`src/rtl/fft_seq_pkg.sv`:
```
// Shared types for the in-place radix-2 DIF FFT sequencer: FSM states,
// address widths and the butterfly pair-address record.
package fft_seq_pkg;

  // Build-time maximum transform size (log2). The pair record is sized from it,
  // so the sequencer's MAX_STAGES parameter should track this value.
  localparam int MAX_STAGES_DEF = 10;
  localparam int ADDR_W         = MAX_STAGES_DEF;      // sample address width
  localparam int PAIR_W         = MAX_STAGES_DEF - 1;  // butterflies per stage need N/2 codes

  typedef enum logic [1:0] {
    IDLE  = 2'd0,
    ISSUE = 2'd1,
    DRAIN = 2'd2,
    DONE  = 2'd3
  } state_t;

  typedef struct packed {
    logic [ADDR_W-1:0] addr0;
    logic [ADDR_W-1:0] addr1;
  } pair_addr_t;

  // A run needs at least two stages and must fit in the sample memory.
  function automatic logic size_ok(input int n, input int max_stages);
    return (n >= 2) && (n <= max_stages);
  endfunction

endpackage

```
`src/rtl/fft_inplace_sequencer_if.sv`:
```
// Datapath-side bus of the FFT sequencer: sample BRAM port B, twiddle ROM
// address and the processing-element handshake. master = sequencer.
interface fft_inplace_sequencer_if #(
  parameter int MAX_STAGES = 10,
  parameter int SHAMT_BITS = 4
);
  logic                  mem_rd_en_o;
  logic [MAX_STAGES-1:0] mem_rd_addr0_o;
  logic [MAX_STAGES-1:0] mem_rd_addr1_o;
  logic [MAX_STAGES-2:0] tw_addr_o;
  logic                  pe_valid_o;
  logic [SHAMT_BITS-1:0] pe_shamt_o;
  logic                  pe_ready_i;
  logic                  res_valid_i;
  logic                  res_ovf_i;
  logic                  mem_wr_en_o;
  logic [MAX_STAGES-1:0] mem_wr_addr0_o;
  logic [MAX_STAGES-1:0] mem_wr_addr1_o;

  modport master (
    output mem_rd_en_o, mem_rd_addr0_o, mem_rd_addr1_o, tw_addr_o,
    output pe_valid_o, pe_shamt_o, mem_wr_en_o, mem_wr_addr0_o, mem_wr_addr1_o,
    input  pe_ready_i, res_valid_i, res_ovf_i
  );

  modport slave (
    input  mem_rd_en_o, mem_rd_addr0_o, mem_rd_addr1_o, tw_addr_o,
    input  pe_valid_o, pe_shamt_o, mem_wr_en_o, mem_wr_addr0_o, mem_wr_addr1_o,
    output pe_ready_i, res_valid_i, res_ovf_i
  );
endinterface

```
`src/rtl/fft_addr_fifo.sv`:
```
// In-order FIFO of butterfly pair addresses awaiting write-back. The head is
// read combinationally so a returning result can write in the same cycle.
module fft_addr_fifo
  import fft_seq_pkg::*;
#(
  parameter int DEPTH = 8
) (
  input  logic                   clk_i,
  input  logic                   rst_i,
  input  logic                   push_i,
  input  logic                   pop_i,
  input  pair_addr_t             din_i,
  output pair_addr_t             head_o,
  output logic                   empty_o,
  output logic [$clog2(DEPTH):0] count_o
);
  localparam int PTR_W = $clog2(DEPTH);
  localparam int CNT_W = PTR_W + 1;

  pair_addr_t       r_mem [DEPTH];
  logic [PTR_W-1:0] r_wr_ptr;
  logic [PTR_W-1:0] r_rd_ptr;
  logic [CNT_W-1:0] r_count;
  logic             w_push;
  logic             w_pop;

  assign w_push  = push_i && (r_count != CNT_W'(DEPTH));
  assign w_pop   = pop_i && (r_count != '0);
  assign head_o  = r_mem[r_rd_ptr];
  assign empty_o = (r_count == '0);
  assign count_o = r_count;

  // Storage write and pointer/occupancy bookkeeping.
  always_ff @(posedge clk_i) begin
    if (rst_i) begin
      r_wr_ptr <= '0;
      r_rd_ptr <= '0;
      r_count  <= '0;
      for (int i = 0; i < DEPTH; i++) r_mem[i] <= '0;
    end else begin
      if (w_push) begin
        r_mem[r_wr_ptr] <= din_i;
        r_wr_ptr        <= r_wr_ptr + 1'b1;
      end
      if (w_pop) r_rd_ptr <= r_rd_ptr + 1'b1;
      case ({w_push, w_pop})
        2'b10:   r_count <= r_count + 1'b1;
        2'b01:   r_count <= r_count - 1'b1;
        default: r_count <= r_count;
      endcase
    end
  end

endmodule

```
`src/rtl/fft_inplace_sequencer.sv`:
```
// Control engine for an in-place radix-2 DIF FFT: generates butterfly pair
// and twiddle addresses, bounds in-flight butterflies, enforces a barrier
// between stages and tracks block-floating-point scaling.
// Optional: define FFT_CYCLE_COUNT_EN to add cycle_count_o (busy-cycle counter).
module fft_inplace_sequencer
  import fft_seq_pkg::*;
#(
  parameter int MAX_STAGES = MAX_STAGES_DEF,
  parameter int STAGE_BITS = 4,
  parameter int SHAMT_BITS = 4,
  parameter int MAX_SHIFTS = 8,
  parameter int INFLIGHT   = 8
) (
  input  logic                  clk_i,
  input  logic                  rst_i,
  input  logic                  start_i,
  input  logic [STAGE_BITS-1:0] log2n_i,
  output logic                  busy_o,
  output logic                  done_o,
  output logic                  cfg_err_o,
  output logic [MAX_SHIFTS-1:0] total_shifts_o,
`ifdef FFT_CYCLE_COUNT_EN
  output logic [31:0]           cycle_count_o,
`endif
  fft_inplace_sequencer_if.master bus
);
  localparam int CNT_W = $clog2(INFLIGHT) + 1;
  localparam int TW_W  = MAX_STAGES - 1;

  state_t                r_state;
  state_t                w_state_next;
  logic [STAGE_BITS-1:0] r_n;
  logic [STAGE_BITS-1:0] r_s;
  logic [MAX_STAGES-1:0] r_p;
  logic                  r_shift;
  logic                  r_ovf_seen;
  logic                  r_cfg_err;
  logic [MAX_SHIFTS-1:0] r_total_shifts;
  logic                  r_pe_valid;
  logic [TW_W-1:0]       r_tw;
  logic [SHAMT_BITS-1:0] r_shamt;

  logic                  w_start_ok;
  logic                  w_start_bad;
  logic                  w_issue;
  logic                  w_last_pair;
  logic                  w_last_stage;
  logic                  w_drained;
  logic                  w_stage_adv;
  logic                  w_pop;
  logic                  w_res_err;
  logic                  w_fifo_empty;
  logic [CNT_W-1:0]      w_fifo_count;
  logic [STAGE_BITS-1:0] w_span_sh;
  logic [MAX_STAGES-1:0] w_span;
  logic [MAX_STAGES-1:0] w_idx0;
  logic [MAX_STAGES-1:0] w_idx1;
  logic [TW_W-1:0]       w_tw;
  pair_addr_t            w_push_pair;
  pair_addr_t            w_head;

  assign w_start_ok  = (r_state == IDLE) && start_i && size_ok(int'(log2n_i), MAX_STAGES);
  assign w_start_bad = (r_state == IDLE) && start_i && !size_ok(int'(log2n_i), MAX_STAGES);

  // span = N >> (s+1) = 2^(n-1-s); p's low bits select within a group,
  // its high bits select the group (groups are 2*span apart).
  assign w_span_sh = r_n - r_s - STAGE_BITS'(1);
  assign w_span    = MAX_STAGES'(1) << w_span_sh;
  assign w_idx0    = ((r_p >> w_span_sh) << (w_span_sh + STAGE_BITS'(1)))
                   | (r_p & (w_span - MAX_STAGES'(1)));
  assign w_idx1    = w_idx0 + w_span;
  // Twiddle index is scaled to the full-size ROM so smaller N reuse it.
  assign w_tw      = TW_W'(((r_p & (w_span - MAX_STAGES'(1))) << r_s)
                           << (STAGE_BITS'(MAX_STAGES) - r_n));

  assign w_last_pair  = (r_p == ((MAX_STAGES'(1) << (r_n - STAGE_BITS'(1))) - MAX_STAGES'(1)));
  assign w_last_stage = (r_s == r_n - STAGE_BITS'(1));
  assign w_drained    = (w_fifo_count == '0);
  assign w_stage_adv  = (r_state == DRAIN) && w_drained && !w_last_stage;
  assign w_issue      = (r_state == ISSUE) && bus.pe_ready_i && (w_fifo_count < CNT_W'(INFLIGHT));
  assign w_pop        = bus.res_valid_i && !w_fifo_empty;
  assign w_res_err    = bus.res_valid_i && w_fifo_empty;
  assign w_push_pair  = '{addr0: w_idx0, addr1: w_idx1};

  fft_addr_fifo #(
    .DEPTH (INFLIGHT)
  ) u_addr_fifo (
    .clk_i   (clk_i),
    .rst_i   (rst_i),
    .push_i  (w_issue),
    .pop_i   (w_pop),
    .din_i   (w_push_pair),
    .head_o  (w_head),
    .empty_o (w_fifo_empty),
    .count_o (w_fifo_count)
  );

  // FSM state register.
  always_ff @(posedge clk_i) begin
    if (rst_i) r_state <= IDLE;
    else       r_state <= w_state_next;
  end

  // FSM next state: issue a stage, drain it to the barrier, repeat, finish.
  always_comb begin
    w_state_next = r_state;
    case (r_state)
      IDLE:    if (w_start_ok) w_state_next = ISSUE;
      ISSUE:   if (w_issue && w_last_pair) w_state_next = DRAIN;
      DRAIN:   if (w_drained) w_state_next = w_last_stage ? DONE : ISSUE;
      DONE:    w_state_next = IDLE;
      default: w_state_next = IDLE;
    endcase
  end

  // FSM outputs and bus drive; idle address lines are held at zero.
  always_comb begin
    busy_o             = (r_state != IDLE);
    done_o             = (r_state == DONE);
    cfg_err_o          = r_cfg_err;
    total_shifts_o     = r_total_shifts;
    bus.mem_rd_en_o    = w_issue;
    bus.mem_rd_addr0_o = w_issue ? w_idx0 : '0;
    bus.mem_rd_addr1_o = w_issue ? w_idx1 : '0;
    bus.pe_valid_o     = r_pe_valid;
    bus.tw_addr_o      = r_tw;
    bus.pe_shamt_o     = r_shamt;
    bus.mem_wr_en_o    = w_pop;
    bus.mem_wr_addr0_o = w_pop ? w_head.addr0 : '0;
    bus.mem_wr_addr1_o = w_pop ? w_head.addr1 : '0;
  end

  // Run bookkeeping: size latch, stage/pair counters, scaling, sticky error.
  always_ff @(posedge clk_i) begin
    if (rst_i) begin
      r_n            <= '0;
      r_s            <= '0;
      r_p            <= '0;
      r_shift        <= 1'b0;
      r_ovf_seen     <= 1'b0;
      r_cfg_err      <= 1'b0;
      r_total_shifts <= '0;
    end else begin
      if (w_start_bad || w_res_err) r_cfg_err <= 1'b1;
      if (w_pop && bus.res_ovf_i) r_ovf_seen <= 1'b1;
      if ((r_state == IDLE) && start_i) r_n <= log2n_i;
      if (w_start_ok) begin
        r_s            <= '0;
        r_p            <= '0;
        r_shift        <= 1'b0;
        r_ovf_seen     <= 1'b0;
        r_total_shifts <= '0;
      end
      if (w_issue) r_p <= r_p + 1'b1;
      // Stage boundary: all results of stage s are back, so ovf_seen is final.
      if (w_stage_adv) begin
        r_s        <= r_s + 1'b1;
        r_p        <= '0;
        r_shift    <= r_ovf_seen;
        r_ovf_seen <= 1'b0;
        if (r_ovf_seen && (r_total_shifts != '1))
          r_total_shifts <= r_total_shifts + 1'b1;
      end
    end
  end

  // PE-side sideband registered to line up with BRAM read data.
  always_ff @(posedge clk_i) begin
    if (rst_i) begin
      r_pe_valid <= 1'b0;
      r_tw       <= '0;
      r_shamt    <= '0;
    end else begin
      r_pe_valid <= w_issue;
      r_tw       <= w_issue ? w_tw : '0;
      r_shamt    <= w_issue ? {{(SHAMT_BITS-1){1'b0}}, r_shift} : '0;
    end
  end

`ifdef FFT_CYCLE_COUNT_EN
  logic [31:0] r_cycle_count;

  // Busy-cycle counter: cleared on accepted start, saturating.
  always_ff @(posedge clk_i) begin
    if (rst_i)                                 r_cycle_count <= '0;
    else if (w_start_ok)                       r_cycle_count <= '0;
    else if (busy_o && (r_cycle_count != '1))  r_cycle_count <= r_cycle_count + 1'b1;
  end

  assign cycle_count_o = r_cycle_count;
`endif

endmodule
```
`src/flat_wrapper.sv`:
```
// flat-port wrapper written by rule: the top's interface ports become plain ports
module fft_inplace_sequencer_flat import fft_seq_pkg::*;
#(
  parameter int MAX_STAGES = MAX_STAGES_DEF,
  parameter int STAGE_BITS = 4,
  parameter int SHAMT_BITS = 4,
  parameter int MAX_SHIFTS = 8,
  parameter int INFLIGHT   = 8
)
  (clk_i, rst_i, start_i, log2n_i, busy_o, done_o, cfg_err_o, total_shifts_o, bus_mem_rd_en_o, bus_mem_rd_addr0_o, bus_mem_rd_addr1_o, bus_tw_addr_o, bus_pe_valid_o, bus_pe_shamt_o, bus_mem_wr_en_o, bus_mem_wr_addr0_o, bus_mem_wr_addr1_o, bus_pe_ready_i, bus_res_valid_i, bus_res_ovf_i);
  fft_inplace_sequencer_if #(.MAX_STAGES(MAX_STAGES), .SHAMT_BITS(SHAMT_BITS)) bus_i ();
  input  logic clk_i;
  input  logic rst_i;
  input  logic start_i;
  input  logic [STAGE_BITS-1:0] log2n_i;
  output logic busy_o;
  output logic done_o;
  output logic cfg_err_o;
  output logic [MAX_SHIFTS-1:0] total_shifts_o;
  output wire logic [$bits(bus_i.mem_rd_en_o)-1:0] bus_mem_rd_en_o;
  output wire logic [$bits(bus_i.mem_rd_addr0_o)-1:0] bus_mem_rd_addr0_o;
  output wire logic [$bits(bus_i.mem_rd_addr1_o)-1:0] bus_mem_rd_addr1_o;
  output wire logic [$bits(bus_i.tw_addr_o)-1:0] bus_tw_addr_o;
  output wire logic [$bits(bus_i.pe_valid_o)-1:0] bus_pe_valid_o;
  output wire logic [$bits(bus_i.pe_shamt_o)-1:0] bus_pe_shamt_o;
  output wire logic [$bits(bus_i.mem_wr_en_o)-1:0] bus_mem_wr_en_o;
  output wire logic [$bits(bus_i.mem_wr_addr0_o)-1:0] bus_mem_wr_addr0_o;
  output wire logic [$bits(bus_i.mem_wr_addr1_o)-1:0] bus_mem_wr_addr1_o;
  input wire logic [$bits(bus_i.pe_ready_i)-1:0] bus_pe_ready_i;
  input wire logic [$bits(bus_i.res_valid_i)-1:0] bus_res_valid_i;
  input wire logic [$bits(bus_i.res_ovf_i)-1:0] bus_res_ovf_i;
  assign bus_mem_rd_en_o = bus_i.mem_rd_en_o;
  assign bus_mem_rd_addr0_o = bus_i.mem_rd_addr0_o;
  assign bus_mem_rd_addr1_o = bus_i.mem_rd_addr1_o;
  assign bus_tw_addr_o = bus_i.tw_addr_o;
  assign bus_pe_valid_o = bus_i.pe_valid_o;
  assign bus_pe_shamt_o = bus_i.pe_shamt_o;
  assign bus_mem_wr_en_o = bus_i.mem_wr_en_o;
  assign bus_mem_wr_addr0_o = bus_i.mem_wr_addr0_o;
  assign bus_mem_wr_addr1_o = bus_i.mem_wr_addr1_o;
  assign bus_i.pe_ready_i = bus_pe_ready_i;
  assign bus_i.res_valid_i = bus_res_valid_i;
  assign bus_i.res_ovf_i = bus_res_ovf_i;
  fft_inplace_sequencer #(.MAX_STAGES(MAX_STAGES), .STAGE_BITS(STAGE_BITS), .SHAMT_BITS(SHAMT_BITS), .MAX_SHIFTS(MAX_SHIFTS), .INFLIGHT(INFLIGHT)) u_core (.clk_i(clk_i), .rst_i(rst_i), .start_i(start_i), .log2n_i(log2n_i), .busy_o(busy_o), .done_o(done_o), .cfg_err_o(cfg_err_o), .total_shifts_o(total_shifts_o), .bus(bus_i));
endmodule
```
`config.mk`:
```
export PLATFORM = ihp-sg13g2
export DESIGN_NAME = fft_inplace_sequencer_flat
export DESIGN_NICKNAME = d
export VERILOG_FILES = /design/src/rtl/fft_seq_pkg.sv /design/src/rtl/fft_inplace_sequencer_if.sv /design/src/rtl/fft_addr_fifo.sv /design/src/rtl/fft_inplace_sequencer.sv /design/src/flat_wrapper.sv
export SDC_FILE = /design/constraint.sdc
export NUM_CORES = 1
export LEC_CHECK = 0
export BUFFER_PORTS_ARGS = -buffer_cell sg13g2_buf_2
export CORE_ASPECT_RATIO = 0.5
export CORE_MARGIN = 30
export CORE_UTILIZATION = 35
export DETAILED_ROUTE_END_ITERATION = 8
export PLACE_DENSITY = 0.5
export SETUP_SLACK_MARGIN = 0.3
export SYNTH_ARGS = -nofsm -noshare
export SYNTH_HDL_FRONTEND = slang
export SYNTH_HIERARCHICAL = 1
export SYNTH_SLANG_ARGS = --single-unit
```
`constraint.sdc`:
```
create_clock -name clk_i -period 5.1 [get_ports clk_i]
set_input_delay 0.51 -clock clk_i [delete_from_list [all_inputs] [get_ports clk_i]]
set_output_delay 0.51 -clock clk_i [all_outputs]
set_load 0.01 [all_outputs]
```
==> results of run 1 <==
registers in the layout, summed over array words and instances (netlist names), named ones only:
name and flops:
u_core/u_addr_fifo/r_mem 160, u_core/cfg_err_o 1, u_core/bus.pe_shamt_o 1, u_core/bus.pe_valid_o 1, u_core/u_addr_fifo/r_wr_ptr 3, u_core/u_addr_fifo/r_rd_ptr 3
u_core/r_s 4, u_core/r_p 10, u_core/r_ovf_seen 1, u_core/r_state 2, u_core/total_shifts_o 8, u_core/r_n 4
u_core/r_shift 1, u_core/u_addr_fifo/count_o 4, u_core/bus.tw_addr_o 9
per-stage QoR:
stage	worst slack (ns)	cells	utilization (%)	hold WS, ns
2_1_floorplan	2.88	1896	-	0.255
3_3_place_gp	2.25	1972	36.9	0.273
3_5_place_dp	2.24	1972	36.9	0.274
4_1_cts	1.91	2006	39.0	0.275
5_1_grt	1.65	2006	39.0	0.285
6_report	1.96	2006	39.0	0.276
power groups by stage:
stage                     combinational [mW]  clock [mW]  sequential (mW)
after global routing                   0.332        1.56             2.30
after detailed placement               0.296           0             2.32
after global placement                 0.299           0             2.32
after CTS                              0.297        1.49             2.30
final                                  0.301        1.48             2.30
after floorplan                        0.238           0             2.31
synth_stat cells (21+ instances only):
master	number
sg13g2_a21oi_1	235
sg13g2_dfrbpq_1	215
sg13g2_buf_4	23
sg13g2_nand2_1	84
sg13g2_o21ai_1	226
sg13g2_mux4_1	46
sg13g2_inv_1	28
sg13g2_and2_1	50
sg13g2_buf_1	107
sg13g2_nand3_1	207
sg13g2_a22oi_1	21
sg13g2_mux2_1	38
sg13g2_nor2_1	95
sg13g2_buf_2	57
sg13g2_nor3_1	30
worst max-delay path: cells and delay by family (launching register included):
family | cells | cell delay [ns]
flops | 1 | 0.20
mux | 1 | 0.16
buf+inv | 3 | 0.55
xor+xnor | 1 | 0.26
compound gates | 2 | 0.35
simple gates | 6 | 0.84
how the worst min path moves through the flow:
stage                                      from                                  end  slack, ns  cells past startpoint
finish              u_core/r_shift$_SDFFE_PP0P_  u_core/bus.pe_shamt_o[0]$_SDFF_PP0_       0.28                      1
global route        u_core/r_shift$_SDFFE_PP0P_  u_core/bus.pe_shamt_o[0]$_SDFF_PP0_       0.28                      1
CTS                 u_core/r_shift$_SDFFE_PP0P_  u_core/bus.pe_shamt_o[0]$_SDFF_PP0_       0.27                      1
detailed placement  u_core/r_shift$_SDFFE_PP0P_  u_core/bus.pe_shamt_o[0]$_SDFF_PP0_       0.27                      1
global placement    u_core/r_shift$_SDFFE_PP0P_  u_core/bus.pe_shamt_o[0]$_SDFF_PP0_       0.27                      1
floorplan           u_core/r_shift$_SDFFE_PP0P_  u_core/bus.pe_shamt_o[0]$_SDFF_PP0_       0.25                      1
cell type report:
type / count / area (sq um) / share of cell area [%]
clock inverter: 1 / 5.44 / 0.0188
multi-input combinational: 1223 / 13000 / 44.9
timing repair buffer: 288 / 2220 / 7.66
sequential: 215 / 10500 / 36.3
clock buffer: 33 / 1500 / 5.16
tie: 218 / 1580 / 5.45
inverter: 28 / 152 / 0.525
cell families after synthesis:
kind of cell              count (synthesis)
buffers and inverters                   240
and+or+nand+nor                         599
AOI/OAI and AO/OA                       518
muxes                                    84
DFF                                     215
xor gates and xnor gates                 22
other                                     3
layer usage:
metal   share of wire (%)  GRT usage (%)  routed length, microns
Metal5                  0              0                       0
Metal4                2.5         0.0147                    1680
Metal3                 47           13.1                   32200
Metal2                 50           17.3                   34300
==> run_results.csv, run 1 <==
group,metric,value,unit
run_status,outcome,"finished, final reports clean",
power,p_sw,0.764,mW
cts,hold_buffers,0,
yosys,synthesis.area,26200,sq um
cts,clk_root_buffer_cell,"sg13g2_buf_16",
timing,finalCritPeriodShare,61.6,%
worst_setup_path,end_kind,"output pin",
place,port_buffers,73,
place,replace_congestion,0.492,
place,placedInstanceArea,27500,sq um
yosys,synth_warnings,5,
timing,setup_viol,0,
timing,fanout_violations,0,
worst_setup_path,reg2reg_end,"u_core/u_addr_fifo/r_mem[5][9]$_SDFFCE_PN0P_",
timing,timing.final.hold_violations,0,
worst_setup_path,path_cells,"buf_1 > nand2b_2 > xnor2_1 > buf_1 > mux4_1 > or2_1 > nand3_1 > a221oi_1 > and2_1 > nand3_1 > and2_1 > a21oi_1 > buf_2",
worst_setup_path,reg2reg_setup_slack,2.29,ns
yosys,synth.area.top_cells,"sg13g2_dfrbpq_1 (40%), sg13g2_a21oi_1 (8.1%), sg13g2_o21ai_1 (7.8%)",
floorplanning,row_count,51,
finish,fill_cells,4773,
floorplanning,die_width,447,microns
place,place.detailed.hpwl,51.2,mm
power,power.switching_fraction,18.7,%
power,power-per-cell-area,141,nW/um^2
worst_setup_path,max_stage_delay,0.26,ns
power,total_power,4.08,mW
flow_run,max-cap-violations,0,
cts,postCtsSetupBuffers,0,
route,route.detailed.wl_per_inst,34.0,microns
worst_setup_path,timing.critical_path.arrival,2.63,ns
route,detailed_route_drc_error_count,0,
power,ir_worst_vdd,2.06,mV
cts,cts.clk_slew.worst_paths,0.03,ns
cts,clock_latency,0.26,ns
yosys,synth.avg_cell_area,15.6,sq um
cts,cts.htree.levels,2,
floorplanning,num_io_pins,77,
global_routing,grt_pass1_vias,13600,
worst_hold_path,hold_path.class,"flip-flop to flip-flop",
global_routing,antenna_found_initial,0,
timing,final.setup_skew,0.00803,ns
worst_setup_path,r2r-start,"u_core/r_n[0]$_SDFFE_PP0P_",
power,p_seq_share,56.3,%
route,drt_pre_antenna_iters,4,
finish,area_delta_synth_final,10.9,%
route,drt-total-wl,68.1,mm
worst_setup_path,last_element_of_the_critical_path,"bus_mem_rd_addr1_o[9]",
route,detail-route-antenna-nets,0,
yosys,postSynth.topFlopCell,"sg13g2_dfrbpq_1",
global_routing,overflow_left_after_global_routing,0,
timing,totalNegativeSetupSlack,0,ns
timing,fmaxAchievable,0.318,GHz
route,vias,13200,
worst_setup_path,worst_r2r_path_depth,14,
cts,cts-buffers-inserted,32,
finish,finish.instance_area,29000,sq um
cts,cts.repair.resized,0,
timing,unrepaired_setup_endpoints_after_global_routing,"false",
floorplanning,die_h,253,microns
finish,drive_above_1_share,6.28,%
yosys,fraction_of_synthesized_cell_area_in_xor_and_xnor_cells,1.22,%
floorplanning,tapcell.inserted,0,
route,route.detailed.vias_per_inst,6.59,
floorplanning,start_util,35.1,%
route,starting_drc_count_in_detailed_routing,708,
finish,layout.cells.most_common_list,"sg13g2_a21oi_1 (235), sg13g2_o21ai_1 (226), sg13g2_buf_1 (215), sg13g2_dfrbpq_1 (215), sg13g2_tiehi (215)",
yosys,synthDominantAreaCellType,"sg13g2_dfrbpq_1",
worst_setup_path,maximum_fanout_count_along_the_critical_path,8,
worst_setup_path,timing.setup.critical_path_class,"flip-flop to output pin",
timing,finalMaxSlewViolations,0,
worst_setup_path,crit_start,"u_core/r_n[0]$_SDFFE_PP0P_",
yosys,synthesis.instances,1681,
worst_setup_path,crit_slowest_cell,"sg13g2_xnor2_1",
floorplanning,floorplan.core_area,74500,sq um
yosys,synth_comb_area_leader,"simple AND/OR/NAND/NOR gates",
yosys,synth_sequential_area_ratio,40.3,%
cts,clock_tree.buffer_depth,3,
timing,slew_headroom,80.7,%
cts,cts_tree,"done",
timing,min_period,3.14,ns
power,internal_power,3.31,mW
power,combinational_power_share,7.4,%
finish,n_antenna_cell,0,
floorplanning,fp.dieArea,113000,sq um
global_routing,first_pass_grt_wire_length,101,mm
yosys,synth_top_cell_area_share,40.3,%
yosys,synth.lib_cells_used.distinct,41,
timing,worst_margin_pin_slew,0.484,ns
cts,number_of_clock_sinks_seen_by_cts,215,
finish,most_frequent_standard_cell_in_the_layout_excluding_fill_and_tap_cells,"sg13g2_a21oi_1",
finish,num-nets-final,2016,
power,power.static_leakage,2940,nW
yosys,ys_seq_elements,215,
worst_setup_path,crit_required,4.59,ns
yosys,synth_compound_area_share,18.8,%
global_routing,track_usage,7.52,%
yosys,simple_gate_portion_of_the_synthesized_area,20.5,%
global_routing,grt_max_degree,9,
yosys,synthMuxAreaShare,9.33,%
worst_setup_path,start_kind,"flip-flop",
power,share_clk_of_total_power,36.3,%
No activity file was read; power rests on OpenSTA's default activity.
==> run 2: changes to the inputs <==
==> constraint.sdc (replaced) <==
create_clock -name clk_i -period 2.9 [get_ports clk_i]
set_input_delay 0.29 -clock clk_i [delete_from_list [all_inputs] [get_ports clk_i]]
set_output_delay 0.29 -clock clk_i [all_outputs]
set_load 0.01 [all_outputs]
==> run 2 against run 1 <==
Net effect: clock power increased by 76%; worst setup slack got worse by 1.6 ns; final cell count increased by 3.8%; core utilization increased by 1.0 points; final area increased by 2.6%; sequential power increased by 76%; highest routed layer unchanged.
==> run_results.csv, run 2 (synthesis results as in run 1) <==
group,metric,value,unit
timing,totalNegativeSetupSlack,0,ns
worst_setup_path,r2r-start,"u_core/r_n[1]$_SDFFE_PP0P_",
timing,fmaxAchievable,0.397,GHz
floorplanning,num_io_pins,77,
route,route.detailed.vias_per_inst,6.50,
worst_setup_path,crit_slowest_cell,"sg13g2_mux2_2",
cts,cts.clk_slew.worst_paths,0.03,ns
floorplanning,start_util,35.1,%
floorplanning,floorplan.core_area,74500,sq um
place,place.detailed.hpwl,51.9,mm
place,replace_congestion,0.497,
route,highest_layer,"Metal4",
worst_setup_path,cp.buffers_inverters,2,
worst_setup_path,crit_family,"multiplexers",
timing,final.setup_skew,0.0122,ns
worst_hold_path,worst_hold_startpoint,"log2n_i[2]",
global_routing,grt_pass1_vias,13800,
route,route.detailed.wl_per_inst,33.5,microns
timing,finalMaxSlewViolations,0,
route,drt-metal2-wl,34.1,mm
timing,timing.final.hold_violations,0,
floorplanning,die_width,447,microns
global_routing,track_usage,7.70,%
cts,clock_tree.buffer_depth,3,
power,power-per-cell-area,243,nW/um^2
worst_hold_path,timing.hold.worst_path_depth,3,
route,detail-route-antenna-nets,0,
route,routed_wl_metal4,2.32,mm
global_routing,overflow_left_after_global_routing,0,
worst_hold_path,hold_path.class,"input port to flip-flop",
power,total_power,7.23,mW
route,detailed_route_drc_error_count,0,
finish,drive_above_1_share,8.26,%
place,port_buffers,73,
flow_run,max-cap-violations,0,
timing,unrepaired_setup_endpoints_after_global_routing,"true",
floorplanning,tapcell.inserted,0,
power,ir_worst_vdd,4.38,mV
cts,cts_tree,"done",
finish,most_frequent_standard_cell_in_the_layout_excluding_fill_and_tap_cells,"sg13g2_buf_1",
worst_setup_path,start_kind,"flip-flop",
floorplanning,row_count,51,
place,place_worst_setup_slack,0.227,ns
timing,finalCritPeriodShare,86.9,%
cts,number_of_clock_sinks_seen_by_cts,215,
floorplanning,die_h,253,microns
cts,clk_root_buffer_cell,"sg13g2_buf_16",
timing,setup_viol,0,
worst_setup_path,maximum_fanout_count_along_the_critical_path,8,
cts,clock_latency,0.26,ns
route,metal3_length,33.4,mm
cts,cts-buffers-inserted,32,
finish,finalCoreUtilization,40.0,%
worst_setup_path,max_stage_delay,0.29,ns
global_routing,grt_max_degree,9,
finish,layout.cells.most_common_list,"sg13g2_buf_1 (266), sg13g2_a21oi_1 (230), sg13g2_o21ai_1 (226), sg13g2_tiehi (215), sg13g2_dfrbpq_1 (211)",
worst_setup_path,crit_start,"u_core/r_n[1]$_SDFFE_PP0P_",
run_status,outcome,"finished, final reports clean",
timing,fanout_violations,0,
cts,cts.htree.levels,2,
worst_setup_path,end_kind,"output pin",
finish,n_antenna_cell,0,
global_routing,first_pass_grt_wire_length,103,mm
finish,area_delta_synth_final,13.8,%
worst_setup_path,worst_r2r_path_depth,16,
cts,hold_buffers,0,
floorplanning,fp.dieArea,113000,sq um
worst_setup_path,path_cells,"xor2_1 > mux2_2 > a221oi_1 > mux4_1 > nand2b_1 > a221oi_1 > buf_1 > nand2_1 > nand4_1 > a21o_1 > and2_1 > buf_2",
worst_setup_path,most_common_cell_on_crit_path,"sg13g2_a221oi_1",
route,drt_pre_antenna_iters,6,
worst_setup_path,crit_required,2.61,ns
timing,min_period,2.52,ns
timing,worst_margin_pin_slew,0.692,ns
worst_setup_path,timing.setup.critical_path_class,"flip-flop to output pin",
timing,slew_headroom,72.4,%
power,power.static_leakage,2890,nW
worst_setup_path,cp_num_cells,12,
finish,largest-register,"u_core/u_addr_fifo/r_mem",
route,drt-total-wl,69.8,mm
worst_setup_path,reg2reg_setup_slack,0.46,ns
finish,largest_register_ffs,160,
worst_setup_path,timing.critical_path.arrival,2.23,ns
route,vias,13500,
route,starting_drc_count_in_detailed_routing,698,
timing,fin_ws,0.380,ns
finish,num-nets-final,2093,
global_routing,antenna_found_initial,0,
==> run 2: cell count changes in the layout (fill, tap and decap cells not counted), sizes merged <==
cell  change
buf      +77
==> run 2: timing repair <==
action                                  CTS  global route
setup buffers                            32            32
endpoints found under the setup margin   35            31
pin swaps                                15            19
gates resized for setup                  12            25
==> run 2: cell type report <==
type | instances | area (sq um)
Clock buffer | 33 | 1500
Timing Repair Buffer | 365 | 2910
Fill cell | 4802 | 44700
Clock inverter | 1 | 5.44
Tie cell | 218 | 1580
Multi-Input combinational cell | 1223 | 13100
Inverter | 28 | 154
Sequential cell | 215 | 10500
==> run 2: tightest hold or removal path, cell delays in order <==
cell,delay (ns)
sg13g2_buf_2,0.07
sg13g2_nand2_1,0.03
sg13g2_a21oi_1,0.05
==> run 2: metal layers <==
layer   vias up  global-route usage, %
Metal1     6796                      -
Metal2     6374                   17.6
Metal3      365                   13.4
Metal4        0                  0.121
Metal5        -                      0
==> run 2: final timing paths <==
path,end
worst max-delay path,bus_mem_rd_addr1_o[8]
worst min-delay path,u_core/r_n[2]$_SDFFE_PP0P_
worst max register to register,u_core/u_addr_fifo/r_mem[2][11]$_SDFFCE_PN0P_
worst min register to register,u_core/bus.pe_shamt_o[0]$_SDFF_PP0_
==> run 2: power breakdown <==
| part | switching (mW) | total [mW] | internal (mW) |
|---|---|---|---|
| clock network | 0.947 | 2.61 | 1.66 |
| registers | 0.00659 | 4.04 | 4.03 |
| logic | 0.410 | 0.582 | 0.172 |
==> run 2: stage by stage <==
stage          hold WS [ns]  instances  cell area [sq um]
3_5_place_dp          0.289       1985              27600
3_3_place_gp          0.290       1985              27600
5_1_grt               0.168       2083              29800
4_1_cts               0.165       2051              29400
2_1_floorplan         0.255       1896              27700
6_report              0.214       2083              29800
==> run 3: changes to the inputs <==
--- a/config.mk
+++ b/config.mk
@@ -11,6 +11,7 @@
 export CORE_UTILIZATION = 35
 export DETAILED_ROUTE_END_ITERATION = 8
 export PLACE_DENSITY = 0.5
+export RECOVER_POWER = 25
 export SETUP_SLACK_MARGIN = 0.3
 export SYNTH_ARGS = -nofsm -noshare
 export SYNTH_HDL_FRONTEND = slang
==> run 3 against run 2 <==
Net effect: critical path type unchanged; critical path depth unchanged; routed wire length up 0.13%; highest routed layer is now Metal5; via count about the same.
==> run_results.csv, run 3 (synthesis results as in run 1) <==
group,metric,value,unit
timing,setup_viol,0,
route,detail-route-antenna-nets,0,
finish,layout.cells.most_common_list,"sg13g2_buf_1 (295), sg13g2_a21oi_1 (233), sg13g2_o21ai_1 (226), sg13g2_tiehi (215), sg13g2_dfrbpq_1 (212)",
global_routing,grt_max_degree,9,
worst_setup_path,crit_slowest_cell,"sg13g2_mux2_2",
worst_setup_path,max_stage_delay,0.29,ns
route,detailed_route_drc_error_count,0,
finish,most_frequent_standard_cell_in_the_layout_excluding_fill_and_tap_cells,"sg13g2_buf_1",
route,metal3_length,33.4,mm
finish,drive_above_1_share,6.48,%
route,route.detailed.wl_per_inst,33.5,microns
power,total_power,7.23,mW
route,drt-metal2-wl,34.4,mm
worst_setup_path,timing.setup.critical_path_class,"flip-flop to output pin",
timing,min_period,2.57,ns
worst_setup_path,r2r-start,"u_core/r_s[0]$_SDFFE_PP0P_",
finish,final-instance-count-excl-fill,2083,
worst_setup_path,reg2reg_end,"u_core/u_addr_fifo/r_mem[2][11]$_SDFFCE_PN0P_",
floorplanning,die_h,253,microns
cts,cts.htree.levels,2,
route,drt_pre_antenna_iters,6,
run_status,outcome,"finished, final reports clean",
floorplanning,fp.dieArea,113000,sq um
floorplanning,die_width,447,microns
global_routing,first_pass_grt_wire_length,103,mm
place,port_buffers,73,
worst_hold_path,timing.hold.worst_endpoint,"u_core/r_n[2]$_SDFFE_PP0P_",
finish,fill_cells,4813,
route,vias,13500,
power,power.static_leakage,2890,nW
route,route.detailed.vias_per_inst,6.50,
finish,area_delta_synth_final,13.4,%
worst_setup_path,crit_start,"u_core/r_n[1]$_SDFFE_PP0P_",
worst_hold_path,hold_path.class,"input port to flip-flop",
finish,n_antenna_cell,0,
floorplanning,start_util,35.1,%
cts,clock_tree.buffer_depth,3,
cts,number_of_clock_sinks_seen_by_cts,215,
cts,cts.clk_slew.worst_paths,0.03,ns
global_routing,overflow_left_after_global_routing,0,
timing,finalMaxSlewViolations,0,
timing,final.setup_skew,0.0104,ns
timing,totalNegativeSetupSlack,0,ns
floorplanning,row_count,51,
cts,cts_tree,"done",
route,starting_drc_count_in_detailed_routing,716,
worst_hold_path,timing.hold.worst_path_depth,3,
global_routing,antenna_found_initial,0,
place,dpl.cell_count,1985,
finish,largest_register_ffs,160,
worst_setup_path,crit_required,2.61,ns
timing,finalCritPeriodShare,88.7,%
worst_setup_path,path_cells,"xor2_1 > mux2_2 > a221oi_1 > mux4_1 > nand2b_1 > a221oi_1 > buf_1 > nand2_1 > nand4_1 > a21o_1 > and2_1 > buf_2",
route,routed_wl_metal4,2.04,mm
finish,largest-register,"u_core/u_addr_fifo/r_mem",
global_routing,grt_pass1_vias,13800,
cts,cts-buffers-inserted,32,
worst_setup_path,start_kind,"flip-flop",
cts,clock_latency,0.26,ns
place,replace_congestion,0.497,
timing,fanout_violations,0,
timing,fmaxAchievable,0.389,GHz
floorplanning,num_io_pins,77,
floorplanning,floorplan.core_area,74500,sq um
worst_setup_path,timing.critical_path.arrival,2.28,ns
worst_setup_path,worst_r2r_path_depth,16,
power,ir_worst_vdd,4.39,mV
route,drt-total-wl,69.8,mm
cts,clk_root_buffer_cell,"sg13g2_buf_16",
worst_setup_path,end_kind,"output pin",
worst_setup_path,most_common_cell_on_crit_path,"sg13g2_a221oi_1",
timing,worst_margin_pin_slew,0.709,ns
timing,timing.final.hold_violations,0,
power,power-per-cell-area,243,nW/um^2
worst_hold_path,worst_hold_startpoint,"log2n_i[2]",
timing,slew_headroom,71.7,%
worst_setup_path,reg2reg_setup_slack,0.39,ns
worst_setup_path,maximum_fanout_count_along_the_critical_path,8,
global_routing,track_usage,7.70,%
place,place.detailed.hpwl,51.9,mm
floorplanning,tapcell.inserted,0,
timing,unrepaired_setup_endpoints_after_global_routing,"true",
finish,num-nets-final,2093,
flow_run,max-cap-violations,0,
==> run 3: changes by cell type in the layout (fill, tap and decap cells not counted) <==
cell | before | now
sg13g2_nor2b_2 | 7 | 5
sg13g2_dfrbpq_1 | 211 | 212
sg13g2_nor3_2 | 3 | 2
sg13g2_nor3_1 | 30 | 31
sg13g2_nor4_2 | 2 | 1
sg13g2_dfrbpq_2 | 4 | 3
sg13g2_a21oi_2 | 7 | 4
sg13g2_nor2b_1 | 14 | 16
sg13g2_buf_2 | 92 | 63
sg13g2_buf_1 | 266 | 295
sg13g2_a21oi_1 | 230 | 233
sg13g2_nor4_1 | 16 | 17
==> run 3: worst max path at each step <==
stage	cells past startpoint	endpoint
floorplan	16	u_core/u_addr_fifo/r_mem[2][9]$_SDFFCE_PN0P_
global placement	12	u_core/u_addr_fifo/r_mem[2][2]$_SDFFCE_PN0P_
detailed placement	12	u_core/u_addr_fifo/r_mem[2][2]$_SDFFCE_PN0P_
CTS	11	bus_mem_rd_addr1_o[6]
global route	12	bus_mem_rd_addr1_o[7]
finish	12	bus_mem_rd_addr1_o[8]
==> run 3: area by class of cell <==
| type | instances | area (sq um) | share of cell area [%] |
|---|---|---|---|
| multi-input combinational | 1223 | 13000 | 43.9 |
| tie | 218 | 1580 | 5.33 |
| clock inverter | 1 | 5.44 | 0.0183 |
| timing repair buffer | 365 | 2860 | 9.63 |
| inverter | 28 | 154 | 0.520 |
| sequential | 215 | 10500 | 35.5 |
| clock buffer | 33 | 1500 | 5.04 |
==> run 3: stage by stage <==
stage / worst slack (ns) / hold slack, ns / area (sq um) / util, %
2_1_floorplan: 0.884 / 0.255 / 27700 / -
3_3_place_gp: 0.251 / 0.290 / 27600 / 37.1
3_5_place_dp: 0.227 / 0.289 / 27600 / 37.1
4_1_cts: 0.298 / 0.165 / 29400 / 39.5
5_1_grt: 0.158 / 0.168 / 29700 / 39.8
6_report: 0.328 / 0.216 / 29700 / 39.8
==> run 3: worst max-delay path: cells and delay by family (launching register included) <==
family | cells | cell delay, ns
AO/OA/AOI/OAI | 3 | 0.45
buffers and inverters | 2 | 0.19
XOR/XNOR | 1 | 0.24
flip-flops | 1 | 0.27
AND/OR/NAND/NOR | 4 | 0.35
multiplexers | 2 | 0.53
==> run 3: power breakdown <==
group / internal (mW) / switching, mW / total (mW)
Clock: 1.66 / 0.947 / 2.61
Sequential: 4.03 / 0.00670 / 4.04
Combinational: 0.170 / 0.410 / 0.580
==> run 3: repair_timing <==
| item | CTS | global route |
|---|---|---|
| hold buffers | 0 | 0 |
| pin swaps | 15 | 19 |
| resized for setup | 12 | 25 |
| endpoints found under the hold margin | 0 | 0 |
| setup buffers | 32 | 32 |
| endpoints found under the setup margin | 35 | 31 |
==> run 3: layer usage <==
metal | up-vias | global-route usage (%) | share of wire [%]
Metal5 | - | 0 | 0.047
Metal4 | 2 | 0.121 | 2.9
Metal1 | 6795 | - | -
Metal2 | 6406 | 17.6 | 49
Metal3 | 340 | 13.4 | 48
